`config.mk`:
```
export PLATFORM = ihp-sg13g2
export DESIGN_NAME = pool_window_sequencer
export DESIGN_NICKNAME = d
export VERILOG_FILES = /design/src/rtl/pool_seq_pkg.sv /design/src/rtl/pool_wrap_counter.sv /design/src/rtl/pool_window_sequencer.sv
export SDC_FILE = /design/constraint.sdc
export NUM_CORES = 1
export LEC_CHECK = 0
export BUFFER_PORTS_ARGS = -buffer_cell sg13g2_buf_1
export CORE_UTILIZATION = 65
export CTS_CLUSTER_SIZE = 8
export DETAILED_ROUTE_END_ITERATION = 8
export HOLD_SLACK_MARGIN = 0.06
export PLACE_DENSITY = 0.92
export SLEW_MARGIN = 20
export SYNTH_ARGS = -nofsm -noshare
export SYNTH_HDL_FRONTEND = slang
export SYNTH_HIERARCHICAL = 1
export SYNTH_SLANG_ARGS = --single-unit
```
`constraint.sdc`:
```
create_clock -name clk -period 10.5 [get_ports clk]
set_input_delay 2.1 -clock clk [delete_from_list [all_inputs] [get_ports clk]]
set_output_delay 2.1 -clock clk [all_outputs]
set_load 0.02 [all_outputs]
```
`src/rtl/pool_seq_pkg.sv`:
```
// Shared types for the max-pooling window sequencer: FSM encoding, default
// widths and the latched configuration bundle.
package pool_seq_pkg;

   localparam int ADDR_W_DEF = 16;
   localparam int DIM_W_DEF  = 8;

   typedef enum logic [1:0] {
      IDLE  = 2'd0,
      GEN   = 2'd1,
      FLUSH = 2'd2
   } state_t;

   typedef struct packed {
      logic [ADDR_W_DEF-1:0] in_base;
      logic [ADDR_W_DEF-1:0] out_base;
      logic [DIM_W_DEF-1:0]  in_w;
      logic [DIM_W_DEF-1:0]  kw_m1;
      logic [DIM_W_DEF-1:0]  kh_m1;
      logic [DIM_W_DEF-1:0]  stride_m1;
      logic [DIM_W_DEF-1:0]  ow_m1;
      logic [DIM_W_DEF-1:0]  oh_m1;
   } cfg_t;

endpackage

```
`src/rtl/pool_wrap_counter.sv`:
```
// One loop axis: counts 0..term while enabled; wrap pulses on the count that
// returns to zero so the next-outer axis can be chained from it.
module pool_wrap_counter #(
   parameter int W = 8
) (
   input  logic         clk,
   input  logic         rst,
   input  logic         clr,
   input  logic         en,
   input  logic [W-1:0] term,
   output logic [W-1:0] cnt,
   output logic         wrap
);

   assign wrap = en && (cnt == term);

   always_ff @(posedge clk) begin
      if (rst || clr) begin
         cnt <= '0;
      end else if (en) begin
         cnt <= (cnt == term) ? '0 : cnt + W'(1);
      end
   end

endmodule

```
`src/rtl/pool_window_sequencer.sv`:
```
// Address/control sequencer for a max-pooling datapath: walks every kernel
// window of a row-major image, emitting read addresses, first/last strobes.
//
//   state | meaning
//   IDLE  | finished or never started; done=1
//   GEN   | issuing one element per advance (running & ready)
//   FLUSH | final registered outputs retire; then back to IDLE
module pool_window_sequencer
   import pool_seq_pkg::*;
#(
   parameter int ADDR_W = ADDR_W_DEF,
   parameter int DIM_W  = DIM_W_DEF
) (
   input  logic              clk,
   input  logic              rst,
   input  logic              run,
   input  logic              running,
   input  logic              ready,
   input  logic [ADDR_W-1:0] in_base,
   input  logic [ADDR_W-1:0] out_base,
   input  logic [DIM_W-1:0]  in_w,
   input  logic [DIM_W-1:0]  kw_m1,
   input  logic [DIM_W-1:0]  kh_m1,
   input  logic [DIM_W-1:0]  stride_m1,
   input  logic [DIM_W-1:0]  ow_m1,
   input  logic [DIM_W-1:0]  oh_m1,
   output logic [ADDR_W-1:0] addr,
   output logic              addr_valid,
   output logic              first,
   output logic              last,
   output logic [ADDR_W-1:0] out_addr,
   output logic              done
);

   state_t state_q, state_d;
   cfg_t   cfg_q;

   logic [ADDR_W-1:0] srow_q;
   logic [ADDR_W-1:0] row_base_q;
   logic [ADDR_W-1:0] row_ptr_q;
   logic [ADDR_W-1:0] col_ptr_q;
   logic [ADDR_W-1:0] out_ptr_q;

   logic [DIM_W-1:0] kx, ky, ox, oy;
   logic             wrap_kx, wrap_ky, wrap_ox, wrap_oy;
   logic             adv;

   logic [DIM_W:0]     s_in;
   logic [2*DIM_W:0]   srow_in;
   logic [ADDR_W-1:0]  s_step;
   logic [ADDR_W-1:0]  cur_addr;
   logic               is_first, is_last;

   // Row stride in elements is formed once when config is latched; the
   // per-element path below only ever adds.
   assign s_in     = {1'b0, stride_m1} + (DIM_W+1)'(1);
   assign srow_in  = (2*DIM_W+1)'(s_in) * (2*DIM_W+1)'(in_w);
   assign s_step   = ADDR_W'(cfg_q.stride_m1) + ADDR_W'(1);
   assign cur_addr = row_ptr_q + col_ptr_q + ADDR_W'(kx);
   assign is_first = (kx == '0) && (ky == '0);
   assign is_last  = (kx == cfg_q.kw_m1) && (ky == cfg_q.kh_m1);
   assign done     = (state_q == IDLE);

   pool_wrap_counter #(.W(DIM_W)) u_kx (
      .clk(clk), .rst(rst), .clr(run), .en(adv),
      .term(cfg_q.kw_m1), .cnt(kx), .wrap(wrap_kx)
   );
   pool_wrap_counter #(.W(DIM_W)) u_ky (
      .clk(clk), .rst(rst), .clr(run), .en(wrap_kx),
      .term(cfg_q.kh_m1), .cnt(ky), .wrap(wrap_ky)
   );
   pool_wrap_counter #(.W(DIM_W)) u_ox (
      .clk(clk), .rst(rst), .clr(run), .en(wrap_ky),
      .term(cfg_q.ow_m1), .cnt(ox), .wrap(wrap_ox)
   );
   pool_wrap_counter #(.W(DIM_W)) u_oy (
      .clk(clk), .rst(rst), .clr(run), .en(wrap_ox),
      .term(cfg_q.oh_m1), .cnt(oy), .wrap(wrap_oy)
   );

   always_ff @(posedge clk) begin
      if (rst) state_q <= IDLE;
      else     state_q <= state_d;
   end

   // run restarts from any state and takes priority over an advance.
   always_comb begin
      state_d = state_q;
      adv     = 1'b0;
      if (run) begin
         state_d = GEN;
      end else if (running) begin
         case (state_q)
            GEN: begin
               adv = ready;
               if (ready && wrap_oy) state_d = FLUSH;
            end
            FLUSH:   state_d = IDLE;
            default: state_d = state_q;
         endcase
      end
   end

   always_ff @(posedge clk) begin
      if (rst) begin
         cfg_q      <= '0;
         srow_q     <= '0;
         row_base_q <= '0;
         row_ptr_q  <= '0;
         col_ptr_q  <= '0;
         out_ptr_q  <= '0;
         addr       <= '0;
         addr_valid <= 1'b0;
         first      <= 1'b0;
         last       <= 1'b0;
         out_addr   <= '0;
      end else begin
         addr_valid <= adv;
         if (run) begin
            cfg_q      <= '{in_base, out_base, in_w, kw_m1, kh_m1,
                            stride_m1, ow_m1, oh_m1};
            srow_q     <= ADDR_W'(srow_in);
            row_base_q <= in_base;
            row_ptr_q  <= in_base;
            col_ptr_q  <= '0;
            out_ptr_q  <= out_base;
            first      <= 1'b0;
            last       <= 1'b0;
         end else if (adv) begin
            addr     <= cur_addr;
            first    <= is_first;
            last     <= is_last;
            out_addr <= out_ptr_q;
            if (wrap_oy) begin
               // Rewind so the idle pointers match the latched config.
               row_base_q <= cfg_q.in_base;
               row_ptr_q  <= cfg_q.in_base;
               col_ptr_q  <= '0;
               out_ptr_q  <= cfg_q.out_base;
            end else begin
               if (wrap_ox) begin
                  row_base_q <= row_base_q + srow_q;
                  row_ptr_q  <= row_base_q + srow_q;
                  col_ptr_q  <= '0;
               end else if (wrap_ky) begin
                  row_ptr_q <= row_base_q;
                  col_ptr_q <= col_ptr_q + s_step;
               end else if (wrap_kx) begin
                  row_ptr_q <= row_ptr_q + ADDR_W'(cfg_q.in_w);
               end
               if (wrap_ky) out_ptr_q <= out_ptr_q + ADDR_W'(1);
            end
         end
      end
   end

endmodule
```
==> run summary, run 1 <==
• 3.23 mV — worst-case vdd ir drop
• 0 — final max-slew violation count
• simple AND/OR/NAND/NOR gates — gate family responsible for the most delay along the worst path
• 39 — number of distinct library cells after synthesis
• sg13g2_dfrbpq_1 — Post-synth top flop
• 20 — depth of the worst register-to-register path
• 38 — Inserted Clock Buffers
• 229 — Synth Register Bits
• 460 ps — peak per-stage delay on the critical path
• buf_1 > nand4_1 > inv_1 > nand2_1 > inv_1 > and4_1 > and4_1 > and4_1 > nand4_1 > nor4_2 > buf_1 > buf_1 > buf_1 > buf_1 > buf_1 > nand2_1 > o21ai_1 > nand2_1 > nand3_1 > o21ai_1 > nor2_1 — CP cell instances
• 78.4% — remaining max-slew budget at the tightest pin
• finished, final reports clean — outcome
• 1870 — drt initial violations
• 7 — synthesis warning total
• 2852 — count of placed standard cells including taps
• sg13g2_dfrbpq_1 — cell type with the highest aggregate area in the netlist
• state_q[0] — RR Startpoint
• 264 um — vertical die dimension
• 19800 — detailed-route via count
• 0 — count of final hold-check violations
• 8 — Crit path buffers/inverters
• 542 ps — Slew @ Worst Pin
• 0 — PostCTS Resize Cnt
• 71.3% — core utilization of the finished layout
• 0 — number of max-fanout violations in the final report
• 65.8% — Initial Util
• 5 — first-pass iteration count of the detailed router
• 0 — Max-cap violations
• 30 ps — clock input transition at the sequential cells of the worst setup and hold paths
• addr[10] — Worst Hold End
• 10.6 ps — Layout Skew
• 0.0112 sq mm — area used by sequential logic in the layout
• addr[10] — origin of the worst min-delay path
• 0 — total gr overflow
• 54.1% — period utilization
• 3 — CTS H-Tree Depth
• 32.8% — register area share after synthesis
• 2309 — total of fill cells in the finished design
• 1.15 uW — Static Leakage
• 0 — count of antenna diodes in the layout
• 8300 um — Metal4 WL post-DR
• 38900 um — sum of routed wire segments on Metal2
• 10670 ps — worst endpoint required time
• 120 — Port Buffers
• 2977 — Final #Nets
• 75900 um — Total Routed Length
• sg13g2_nand4_1 — Worst path slowest cell
• built — TritonCTS clock tree
• 26.2 um — WL per Instance
• 2610 — gate count after technology mapping
• 0.530 — Final Wtd Congestion
• 300 ps — clock network latency to the later pin of the worst-skew pair
• 6480 ps — reg-to-reg setup timing slack
• sg13g2_buf_8 — CTS Root Buffer Type
• 32.8% — portion of synthesized cell area occupied by the leading cell type
• 2894 — Final Non-Filler Cells
• 0 — cts-stage hold buffer count
• sg13g2_buf_1 — most used cell, CP
• input pin — launching element type of the critical path
• 0 — total setup buffers inserted after CTS
• 0 ps — post-route setup TNS
• 17900 — vias in the first global route
• 28600 um — Metal3 Wirelength
• flip-flop — Crit. End Element
• 0.0353 sq mm — cell area reported after detailed placement
• 9 — pin count of the biggest net entering global routing
• 13.1 sq um — per-instance average area after synthesis
• 8.25% — area added between synthesis and finish
• 0 — ANT nets after route
• 0 — DRC errors left
• 121 — num ports
• 60 — number of cell rows
• 5680 ps — shortest period the worst path allows
• 58200 um — placed wire-length estimate after detailed placement
• 13.9% — aggregate global-route resource usage
• 0.0519 sq mm — Placeable Area
• 0 — Taps Inserted
• in2reg — WS Path Type
• 3 — clock tree buffer depth
• 66.9 mW/mm^2 — Pwr Density
• 0.0197 sq mm — total area of multi-input combinational cells
• 5860 ps — arrival time worst endpoint
• 6.84 — number of vias per cell after detailed routing
• 0.0699 sq mm — total die area
• 0.0370 sq mm — cell area after layout
• 8 — biggest fanout along the worst timing path
• 0.0342 sq mm — mapped cell area
• 2 — worst hold path stage count
• 176 MHz — Max Clock Freq
• reg2reg — HP Class
• 264 um — width of the die
• out_ptr_q[10] — Reg2Reg Capture Point
• 229 — sinks on the clock net
• 0 — initial antenna violation count
• no — setup repair after global routing missed its margin
• 2480 uW — overall power of the completed layout
• sg13g2_dfrbpq_1 (33%), sg13g2_nand2_1 (8.6%), sg13g2_xnor2_1 (6.8%), sg13g2_a21oi_1 (6.6%), sg13g2_o21ai_1 (5.8%) — cells taking the most area after synthesis
• 2.56% — proportion of layout cells with a drive suffix above 1
• 0 — total setup violations reported at the end of the flow
• 120000 um — global-route wire length before repair
==> sequential cells by signal (all words and copies together), names as in the netlist, 16 cells and up <==
signal and cells:
row_base_q 16, out_addr 16, out_ptr_q 16, cfg_q 80, col_ptr_q 16, addr 16, srow_q 16, row_ptr_q 16
==> cells in the mapped netlist (53+ instances only) <==
master / number
sg13g2_buf_2: 53
sg13g2_nor4_1: 54
sg13g2_nand3_1: 84
sg13g2_nor2_1: 235
sg13g2_buf_1: 221
sg13g2_o21ai_1: 217
sg13g2_xnor2_1: 161
sg13g2_inv_1: 64
sg13g2_dfrbpq_1: 229
sg13g2_a21oi_1: 247
sg13g2_xor2_1: 108
sg13g2_a22oi_1: 64
sg13g2_nor3_1: 54
sg13g2_nand2_1: 407
==> logic make-up after synthesis <==
kind of cell	after synthesis	share of synthesized area (%)
buf+inv	380	9.55
xor+xnor	269	11.4
flops	229	32.8
simple gates	1099	27.6
compound gates	613	17.7
mux	15	0.796
other cells	5	0.106
==> worst max-delay path by stage <==
stage	depth (start not counted)	slack (ps)	endpoint	start
after floorplan	27	5270	row_ptr_q[14]	running
after global placement	21	4980	out_ptr_q[9]	running
after detailed placement	21	4700	out_ptr_q[10]	running
after CTS	21	4960	out_ptr_q[10]	running
final	21	4820	out_ptr_q[10]	running
after global routing	19	4640	row_ptr_q[14]	running
==> metrics by stage <==
step,setup WS [ps],hold slack (ps)
after floorplan,5270,283
after global routing,4640,310
after CTS,4960,297
after global placement,4980,279
after detailed placement,4700,287
final,4820,292
==> cell usage in the layout (no fill, tap or decap) <==
| master | instances |
|---|---|
| sg13g2_buf_16 | 32 |
| sg13g2_nor2_2 | 2 |
| sg13g2_nand2_2 | 3 |
| sg13g2_nor4_2 | 8 |
| sg13g2_nor4_1 | 54 |
| sg13g2_xnor2_1 | 161 |
| sg13g2_inv_1 | 64 |
| sg13g2_nand2_1 | 407 |
| sg13g2_buf_8 | 10 |
| sg13g2_a22oi_1 | 64 |
| sg13g2_nor3_1 | 54 |
| sg13g2_and3_1 | 11 |
| sg13g2_tiehi | 229 |
| sg13g2_xor2_1 | 108 |
| sg13g2_or4_1 | 4 |
| sg13g2_a21o_1 | 38 |
| sg13g2_nand3b_1 | 19 |
| sg13g2_buf_1 | 330 |
| sg13g2_nor3_2 | 7 |
| sg13g2_or3_1 | 7 |
| sg13g2_and4_2 | 3 |
| sg13g2_a21oi_1 | 247 |
| sg13g2_inv_2 | 4 |
| sg13g2_a21oi_2 | 4 |
| sg13g2_a221oi_1 | 43 |
| sg13g2_nand2b_1 | 37 |
| sg13g2_nand3_1 | 84 |
| sg13g2_nand4_1 | 51 |
| sg13g2_and4_1 | 16 |
| sg13g2_o21ai_1 | 217 |
| sg13g2_and2_2 | 1 |
| sg13g2_nor2b_1 | 22 |
| sg13g2_and2_1 | 48 |
| sg13g2_or2_1 | 26 |
| sg13g2_dfrbpq_1 | 229 |
| sg13g2_nor2_1 | 235 |
| sg13g2_mux2_1 | 15 |
==> worst register-to-register path, delay by kind of cell (launching register included) <==
kind / cells / stage delay (ps)
AO/OA/AOI/OAI: 2 / 110
buffers and inverters: 7 / 1530
flip-flops: 1 / 210
AND/OR/NAND/NOR: 11 / 2070
==> layer usage <==
layer | share of wire (%) | global-route usage, %
Metal4 | 11 | 1.34
Metal2 | 51 | 38.4
Metal5 | 0.19 | 0
Metal3 | 38 | 18.2
==> report_power, final <==
group          internal [uW]  total (uW)  switching [uW]
Clock                    512         781             268
Combinational            163         426             263
Sequential              1230        1270            36.5
Total                   1910        2480             567
==> layout make-up <==
cell class                 count  area share [%]
multi-input combinational   1996            53.1
sequential                   229            30.3
timing repair buffer         330            6.47
clock buffer                  42            4.56
tie                          229            4.49
inverter                      68            1.02
No activity file was read; power rests on OpenSTA's default activity.
==> run 2, diff against run 1 <==
--- a/config.mk
+++ b/config.mk
@@ -6,11 +6,11 @@
 export NUM_CORES = 1
 export LEC_CHECK = 0
 export BUFFER_PORTS_ARGS = -buffer_cell sg13g2_buf_1
-export CORE_UTILIZATION = 65
+export CORE_UTILIZATION = 57
 export CTS_CLUSTER_SIZE = 8
 export DETAILED_ROUTE_END_ITERATION = 8
 export HOLD_SLACK_MARGIN = 0.06
-export PLACE_DENSITY = 0.92
+export PLACE_DENSITY = 0.85
 export SLEW_MARGIN = 20
 export SYNTH_ARGS = -nofsm -noshare
 export SYNTH_HDL_FRONTEND = slang
==> constraint.sdc (replaced) <==
create_clock -name clk -period 5 [get_ports clk]
set_input_delay 1 -clock clk [delete_from_list [all_inputs] [get_ports clk]]
set_output_delay 1 -clock clk [all_outputs]
set_load 0.02 [all_outputs]
==> run summary, run 2 (synthesized netlist as in run 1, its figures left out) <==
• 0.0784 sq mm — total die area, +12%
• buf_1 > buf_1 > nand4_1 > buf_2 > nor2_2 > a21oi_2 > o21ai_1 > xor2_1 > o21ai_1 > a221oi_1 > a21oi_2 > xnor2_1 > o21ai_1 > nand4_1 > o21ai_1 > nor4_1 > nor4_2 > a22oi_1 > a21oi_1 — CP cell instances
• 58300 um — placed wire-length estimate after detailed placement, about the same
• 0.0112 sq mm — area used by sequential logic in the layout, unchanged
• built — TritonCTS clock tree
• 0 — total setup violations reported at the end of the flow, unchanged
• cfg_q — Reg with most FFs
• flip-flop — Crit. End Element
• 0 — count of final hold-check violations, unchanged
• 64 — number of cell rows, +6.7%
• 0 — total gr overflow, unchanged
• 340 ps — peak per-stage delay on the critical path, -120 ps
• 0 — DRC errors left, unchanged
• sg13g2_nand2_1 — commonest non-fill, non-tap cell in the layout
• 0.0591 sq mm — Placeable Area, +14%
• 0.504 — Final Wtd Congestion, -4.9%
• 6.63 — number of vias per cell after detailed routing, -3.0%
• 5 — first-pass iteration count of the detailed router, unchanged
• 280 um — vertical die dimension, +5.9%
• 0 ps — post-route setup TNS, unchanged
• 3066 — total of fill cells in the finished design, +33%
• 0 — total setup buffers inserted after CTS, unchanged
• 0 — final max-slew violation count, unchanged
• 16.9% — part of the total power dissipated in combinational logic, -0.3 points
• 38 — Inserted Clock Buffers, unchanged
• sg13g2_nand4_1 — Worst path slowest cell
• 4010 uW — internal power, +110%
• compound AO/OA/AOI/OAI gates — gate family responsible for the most delay along the worst path
• 1711 — drt initial violations, -8.5%
• sg13g2_nand2_1 (407), sg13g2_buf_1 (341), sg13g2_a21oi_1 (247) — top library cells by usage in the layout, fill and taps aside
• 83.7% — period utilization
• 8 — biggest fanout along the worst timing path, unchanged
• 1.56 uW — Static Leakage, +35%
• 0 — cts-stage hold buffer count, unchanged
• 22.4% — switching fraction of total power, -0.47 points
• 3 — CTS H-Tree Depth, unchanged
• 120 — Port Buffers, unchanged
• no — setup repair after global routing missed its margin
• 17600 — vias in the first global route, -2.0%
• 3 — clock tree buffer depth, unchanged
• 239 MHz — Max Clock Freq
• 51.5% — sequential fraction of design power, +0.2 points
• 2.58% — proportion of layout cells with a drive suffix above 1, +0.024 points
• sg13g2_buf_8 — CTS Root Buffer Type
• 0 — Taps Inserted, unchanged
• 19300 — detailed-route via count, -2.6%
• 121 — num ports, unchanged
• 229 — sinks on the clock net, unchanged
• 81.7% — remaining max-slew budget at the tightest pin, +3.3 points
• 20 ps — clock input transition at the sequential cells of the worst setup and hold paths, about the same
• 0 — PostCTS Resize Cnt, unchanged
• finished, final reports clean — outcome
• 2989 — Final #Nets, +0.40%
• 31.6% — Clk pwr share, about the same
• 8.51% — area added between synthesis and finish
• 57.8% — Initial Util, -8.0 points
• 25.2 um — WL per Instance, -4.0%
• 0 — number of max-fanout violations in the final report, unchanged
• 0 — Max-cap violations, unchanged
• 9 — pin count of the biggest net entering global routing, unchanged
• 280 um — width of the die, +5.9%
• 139 mW/mm^2 — Pwr Density, +110%
• 5170 ps — worst endpoint required time, -5500 ps
• 4350 ps — arrival time worst endpoint, -1510 ps
• sg13g2_o21ai_1 — most used cell, CP
• 0.0197 sq mm — total area of multi-input combinational cells, unchanged
• 460 ps — Slew @ Worst Pin, -82.6 ps
• 80 — max FFs per register, unchanged
• 1430 ps — reg-to-reg setup timing slack, -5050 ps
• 12.0% — aggregate global-route resource usage, -1.9 points
• 0 — ANT nets after route, unchanged
• 290 ps — clock network latency to the later pin of the worst-skew pair, about the same
• 116000 um — global-route wire length before repair, -3.4%
• 0 — count of antenna diodes in the layout, unchanged
• 62.8% — core utilization of the finished layout, -8.5 points
• in2reg — WS Path Type
• reg2reg — HP Class
• 73200 um — Total Routed Length, -3.6%
• 3 — Crit path buffers/inverters, -5
• input pin — launching element type of the critical path
• 1160 uW — switching power of the nets, +100%
• 4180 ps — shortest period the worst path allows
• 0 — initial antenna violation count, unchanged
• 4.15 mV — worst-case vdd ir drop, +29%
• 7.56 ps — Layout Skew, -3.00 ps
## run 2: cell types whose count changed in the layout (fill, tap and decap cells not counted), sizes merged
| cell | previous run | this run |
|---|---|---|
| buf | 372 | 384 |
## run 2: layout make-up
cell class                 instances  area share [%]
clock buffer                      42            4.55
multi-input combinational       1996            53.0
sequential                       229            30.2
tie                              229            4.48
inverter                          68            1.02
timing repair buffer             342            6.70
## run 2: metrics by stage
| stage | power (uW) | std cells | worst slack, ps | area [sq um] | hold slack [ps] |
|---|---|---|---|---|---|
| global placement | 3490 | 2864 | 742 | 35400 | 281 |
| floorplan | 3380 | 2834 | 870 | 35800 | 283 |
| detailed placement | 3530 | 2864 | 563 | 35400 | 290 |
| finish | 5170 | 2906 | 817 | 37100 | 293 |
| global route | 5340 | 2906 | 443 | 37100 | 311 |
| CTS | 5160 | 2906 | 879 | 37100 | 297 |
## run 2: path summary, 6_finish.rpt
| check | to | startpoint | depth (start not counted) |
|---|---|---|---|
| max | srow_q[15] | stride_m1[0] | 19 |
| min reg2reg | addr[0] | addr[0] | 2 |
| max reg2reg | out_ptr_q[7] | state_q[1] | 20 |
| min | addr[0] | addr[0] | 2 |
## run 2: worst register-to-register path: stages (launching register included)
cell and delay, ps:
sg13g2_dfrbpq_1 200, sg13g2_inv_1 60, sg13g2_nand4_1 190, sg13g2_buf_1 190
sg13g2_inv_1 90, sg13g2_nand2_1 210, sg13g2_inv_1 100, sg13g2_and4_1 260
sg13g2_and4_1 220, sg13g2_and4_1 160, sg13g2_nand4_1 120, sg13g2_nor4_2 150
sg13g2_buf_1 240, sg13g2_buf_1 210, sg13g2_nor2_1 170, sg13g2_a21oi_1 270
sg13g2_buf_1 190, sg13g2_buf_1 190, sg13g2_nand3_1 120, sg13g2_o21ai_1 60
sg13g2_nor2_1 50
## run 2: power by group through the flow
stage | Combinational, uW | Clock [uW] | Sequential [uW]
after floorplan | 744 | 0 | 2630
after global placement | 815 | 0 | 2680
after detailed placement | 850 | 0 | 2680
after CTS | 856 | 1640 | 2660
after global routing | 967 | 1700 | 2670
final | 873 | 1630 | 2660
## run 2: layer usage
metal   track usage (%)  routed length, um  vias to the layer above
Metal5                0                 68                        -
Metal1                -                  -                     9353
Metal3             16.2              28500                     1197
Metal2             32.7              37900                     8712
Metal4            0.978               6730                       12
==> run 3, diff against run 2 <==
--- a/config.mk
+++ b/config.mk
@@ -6,11 +6,11 @@
 export NUM_CORES = 1
 export LEC_CHECK = 0
 export BUFFER_PORTS_ARGS = -buffer_cell sg13g2_buf_1
-export CORE_UTILIZATION = 57
+export CORE_UTILIZATION = 63
 export CTS_CLUSTER_SIZE = 8
 export DETAILED_ROUTE_END_ITERATION = 8
 export HOLD_SLACK_MARGIN = 0.06
-export PLACE_DENSITY = 0.85
+export PLACE_DENSITY = 0.89
 export SLEW_MARGIN = 20
 export SYNTH_ARGS = -nofsm -noshare
 export SYNTH_HDL_FRONTEND = slang
==> constraint.sdc (replaced) <==
create_clock -name clk -period 3.93 [get_ports clk]
set_input_delay 0.786 -clock clk [delete_from_list [all_inputs] [get_ports clk]]
set_output_delay 0.786 -clock clk [all_outputs]
set_load 0.02 [all_outputs]
==> run summary, run 3 (synthesized netlist as in run 1, its figures left out) <==
• 51.4% — sequential fraction of design power, about the same
• 274 MHz — Max Clock Freq
• 9 — pin count of the biggest net entering global routing, unchanged
• 58300 um — placed wire-length estimate after detailed placement, about the same
• 19600 — detailed-route via count, +1.8%
• 20 ps — clock input transition at the sequential cells of the worst setup and hold paths, about the same
• 268 um — vertical die dimension, -4.3%
• 0 — final max-slew violation count, unchanged
• in2reg — WS Path Type
• 3002 — Final #Nets, +0.43%
• built — TritonCTS clock tree
• buf_1 > buf_1 > and2_1 > xnor2_1 > buf_1 > nand3b_1 > and2_1 > a221oi_1 > a21oi_1 > a21o_1 > a22oi_1 > a21oi_1 > nor3_2 > or4_1 > and4_1 > nor4_1 > nor4_2 > xnor2_1 > a21oi_1 — CP cell instances
• sg13g2_nand2_1 — commonest non-fill, non-tap cell in the layout
• 118000 um — global-route wire length before repair, +2.1%
• 0.0536 sq mm — Placeable Area, -9.4%
• finished, final reports clean — outcome
• 93.0% — period utilization
• sg13g2_a22oi_1 — Worst path slowest cell
• 1852 — drt initial violations, +8.2%
• 8.89% — area added between synthesis and finish
• 3 — CTS H-Tree Depth, unchanged
• 268 um — width of the die, -4.3%
• 1.23 uW — Static Leakage, -21%
• 0 — number of max-fanout violations in the final report, unchanged
• 0.0197 sq mm — total area of multi-input combinational cells, unchanged
• input pin — launching element type of the critical path
• simple AND/OR/NAND/NOR gates — gate family responsible for the most delay along the worst path
• 514 ps — Slew @ Worst Pin, +53.9 ps
• 6.72 — number of vias per cell after detailed routing, +1.3%
• 17900 — vias in the first global route, +2.0%
• 288 ps — WHS, -4.40 ps
• 7 — first-pass iteration count of the detailed router, +2
• 1490 uW — switching power of the nets, +28%
• sg13g2_nand2_1 (407), sg13g2_buf_1 (342), sg13g2_a21oi_1 (247) — top library cells by usage in the layout, fill and taps aside
• flip-flop — Crit. End Element
• 0.0718 sq mm — total die area, -8.4%
• 31.6% — Clk pwr share, about the same
• 63.8% — Initial Util, +6.0 points
• 0.528 — Final Wtd Congestion, +4.8%
• 0 — Taps Inserted, unchanged
• 229 — sinks on the clock net, unchanged
• 0 — count of antenna diodes in the layout, unchanged
• 177 mW/mm^2 — Pwr Density, +27%
• 0 — count of final hold-check violations, unchanged
• 0.0112 sq mm — area used by sequential logic in the layout, unchanged
• 55.2 ps — post-place setup slack, -507 ps
• 22.5% — switching fraction of total power, +0.12 points
• 0 — Max-cap violations, unchanged
• sg13g2_buf_8 — CTS Root Buffer Type
• 2489 — total of fill cells in the finished design, -19%
• 121 — num ports, unchanged
• 8 — biggest fanout along the worst timing path, unchanged
• 0 — ANT nets after route, unchanged
• 3650 ps — shortest period the worst path allows
• 0 — initial antenna violation count, unchanged
• 2.98% — proportion of layout cells with a drive suffix above 1, +0.40 points
• 3820 ps — arrival time worst endpoint, -530 ps
• 3 — Crit path buffers/inverters, unchanged
• 0 — DRC errors left, unchanged
• 6600 uW — overall power of the completed layout, +28%
• 0 — total gr overflow, unchanged
• 80 — max FFs per register, unchanged
• 276 ps — worst path setup slack after routing, -541 ps
• 38 — Inserted Clock Buffers, unchanged
• 61 — number of cell rows, -4.7%
• 13.3% — aggregate global-route resource usage, +1.2 points
• 79.5% — remaining max-slew budget at the tightest pin, -2.1 points
• 5.76 mV — worst-case vdd ir drop, +39%
• 250 ps — peak per-stage delay on the critical path, -90 ps
• 0 — total setup violations reported at the end of the flow, unchanged
• 3 — clock tree buffer depth, unchanged
• reg2reg — HP Class
• 0 — cts-stage hold buffer count, unchanged
• cfg_q — Reg with most FFs
• no — setup repair after global routing missed its margin
• 0 ps — post-route setup TNS, unchanged
• 25.5 um — WL per Instance, +1.2%
• 300 ps — clock network latency to the later pin of the worst-skew pair, about the same
• 120 — Port Buffers, unchanged
• 17.0% — part of the total power dissipated in combinational logic, about the same
• 0 — PostCTS Resize Cnt, unchanged
• 4100 ps — worst endpoint required time, -1070 ps
• 5110 uW — internal power, +27%
• 11.7 ps — Layout Skew, +4.12 ps
• 0 — total setup buffers inserted after CTS, unchanged
• 74400 um — Total Routed Length, +1.6%
[run 3: changes by cell type in the layout (fill, tap and decap cells not counted)]
cell          delta
sg13g2_buf_8     +1
sg13g2_buf_1     +1
sg13g2_buf_2    +11
[run 3: worst paths after layout]
| kind | cells after the start | slack [ps] | start | end |
|---|---|---|---|---|
| max reg2reg | 16 | 880 | u_kx/cnt[0] | col_ptr_q[6] |
| min | 2 | 290 | addr[5] | addr[5] |
| max | 19 | 280 | stride_m1[0] | srow_q[14] |
| min reg2reg | 2 | 290 | addr[5] | addr[5] |
[run 3: area by class of cell]
type	count	area share (%)
repair buffers	355	7.02
flip-flops and latches	229	30.1
multi-input cells	1996	52.8
inverters	68	1.01
clock buffers	42	4.53
tie cells	229	4.46
[run 3: worst reg2reg max path: stages (launching register included)]
cell	delay, ps
sg13g2_dfrbpq_1	220
sg13g2_buf_1	200
sg13g2_xor2_1	110
sg13g2_nor4_1	240
sg13g2_and4_1	240
sg13g2_and4_1	170
sg13g2_and4_1	170
sg13g2_nand4_1	120
sg13g2_nor4_2	160
sg13g2_buf_1	240
sg13g2_nor2_1	190
sg13g2_a21oi_1	250
sg13g2_nand2_1	220
sg13g2_buf_1	170
sg13g2_nor2_1	80
sg13g2_a22oi_1	80
sg13g2_nor2_1	60
[run 3: power groups by stage]
stage	clock network [uW]	logic, uW	registers [uW]
CTS	2080	1100	3390
global route	2170	1240	3400
detailed placement	0	1090	3410
finish	2080	1120	3390
floorplan	0	947	3350
global placement	0	1050	3410
[run 3: layer usage]
layer   share of wire (%)  global-route usage (%)  up-vias  routed length (um)
Metal5               0.15                       0        -                 108
Metal4                 11                    1.65       21                8520
Metal3                 38                    17.3     1285               28200
Metal2                 51                    36.3     8934               37600
Metal1                  -                       -     9376                   -
[run 3: through the flow]
stage,util [%],cell area (sq um),instances
finish,69.5,37200,2919
global route,69.5,37200,2919
CTS,69.5,37200,2919
detailed placement,66.4,35500,2877
global placement,66.4,35500,2877
floorplan,-,35800,2834
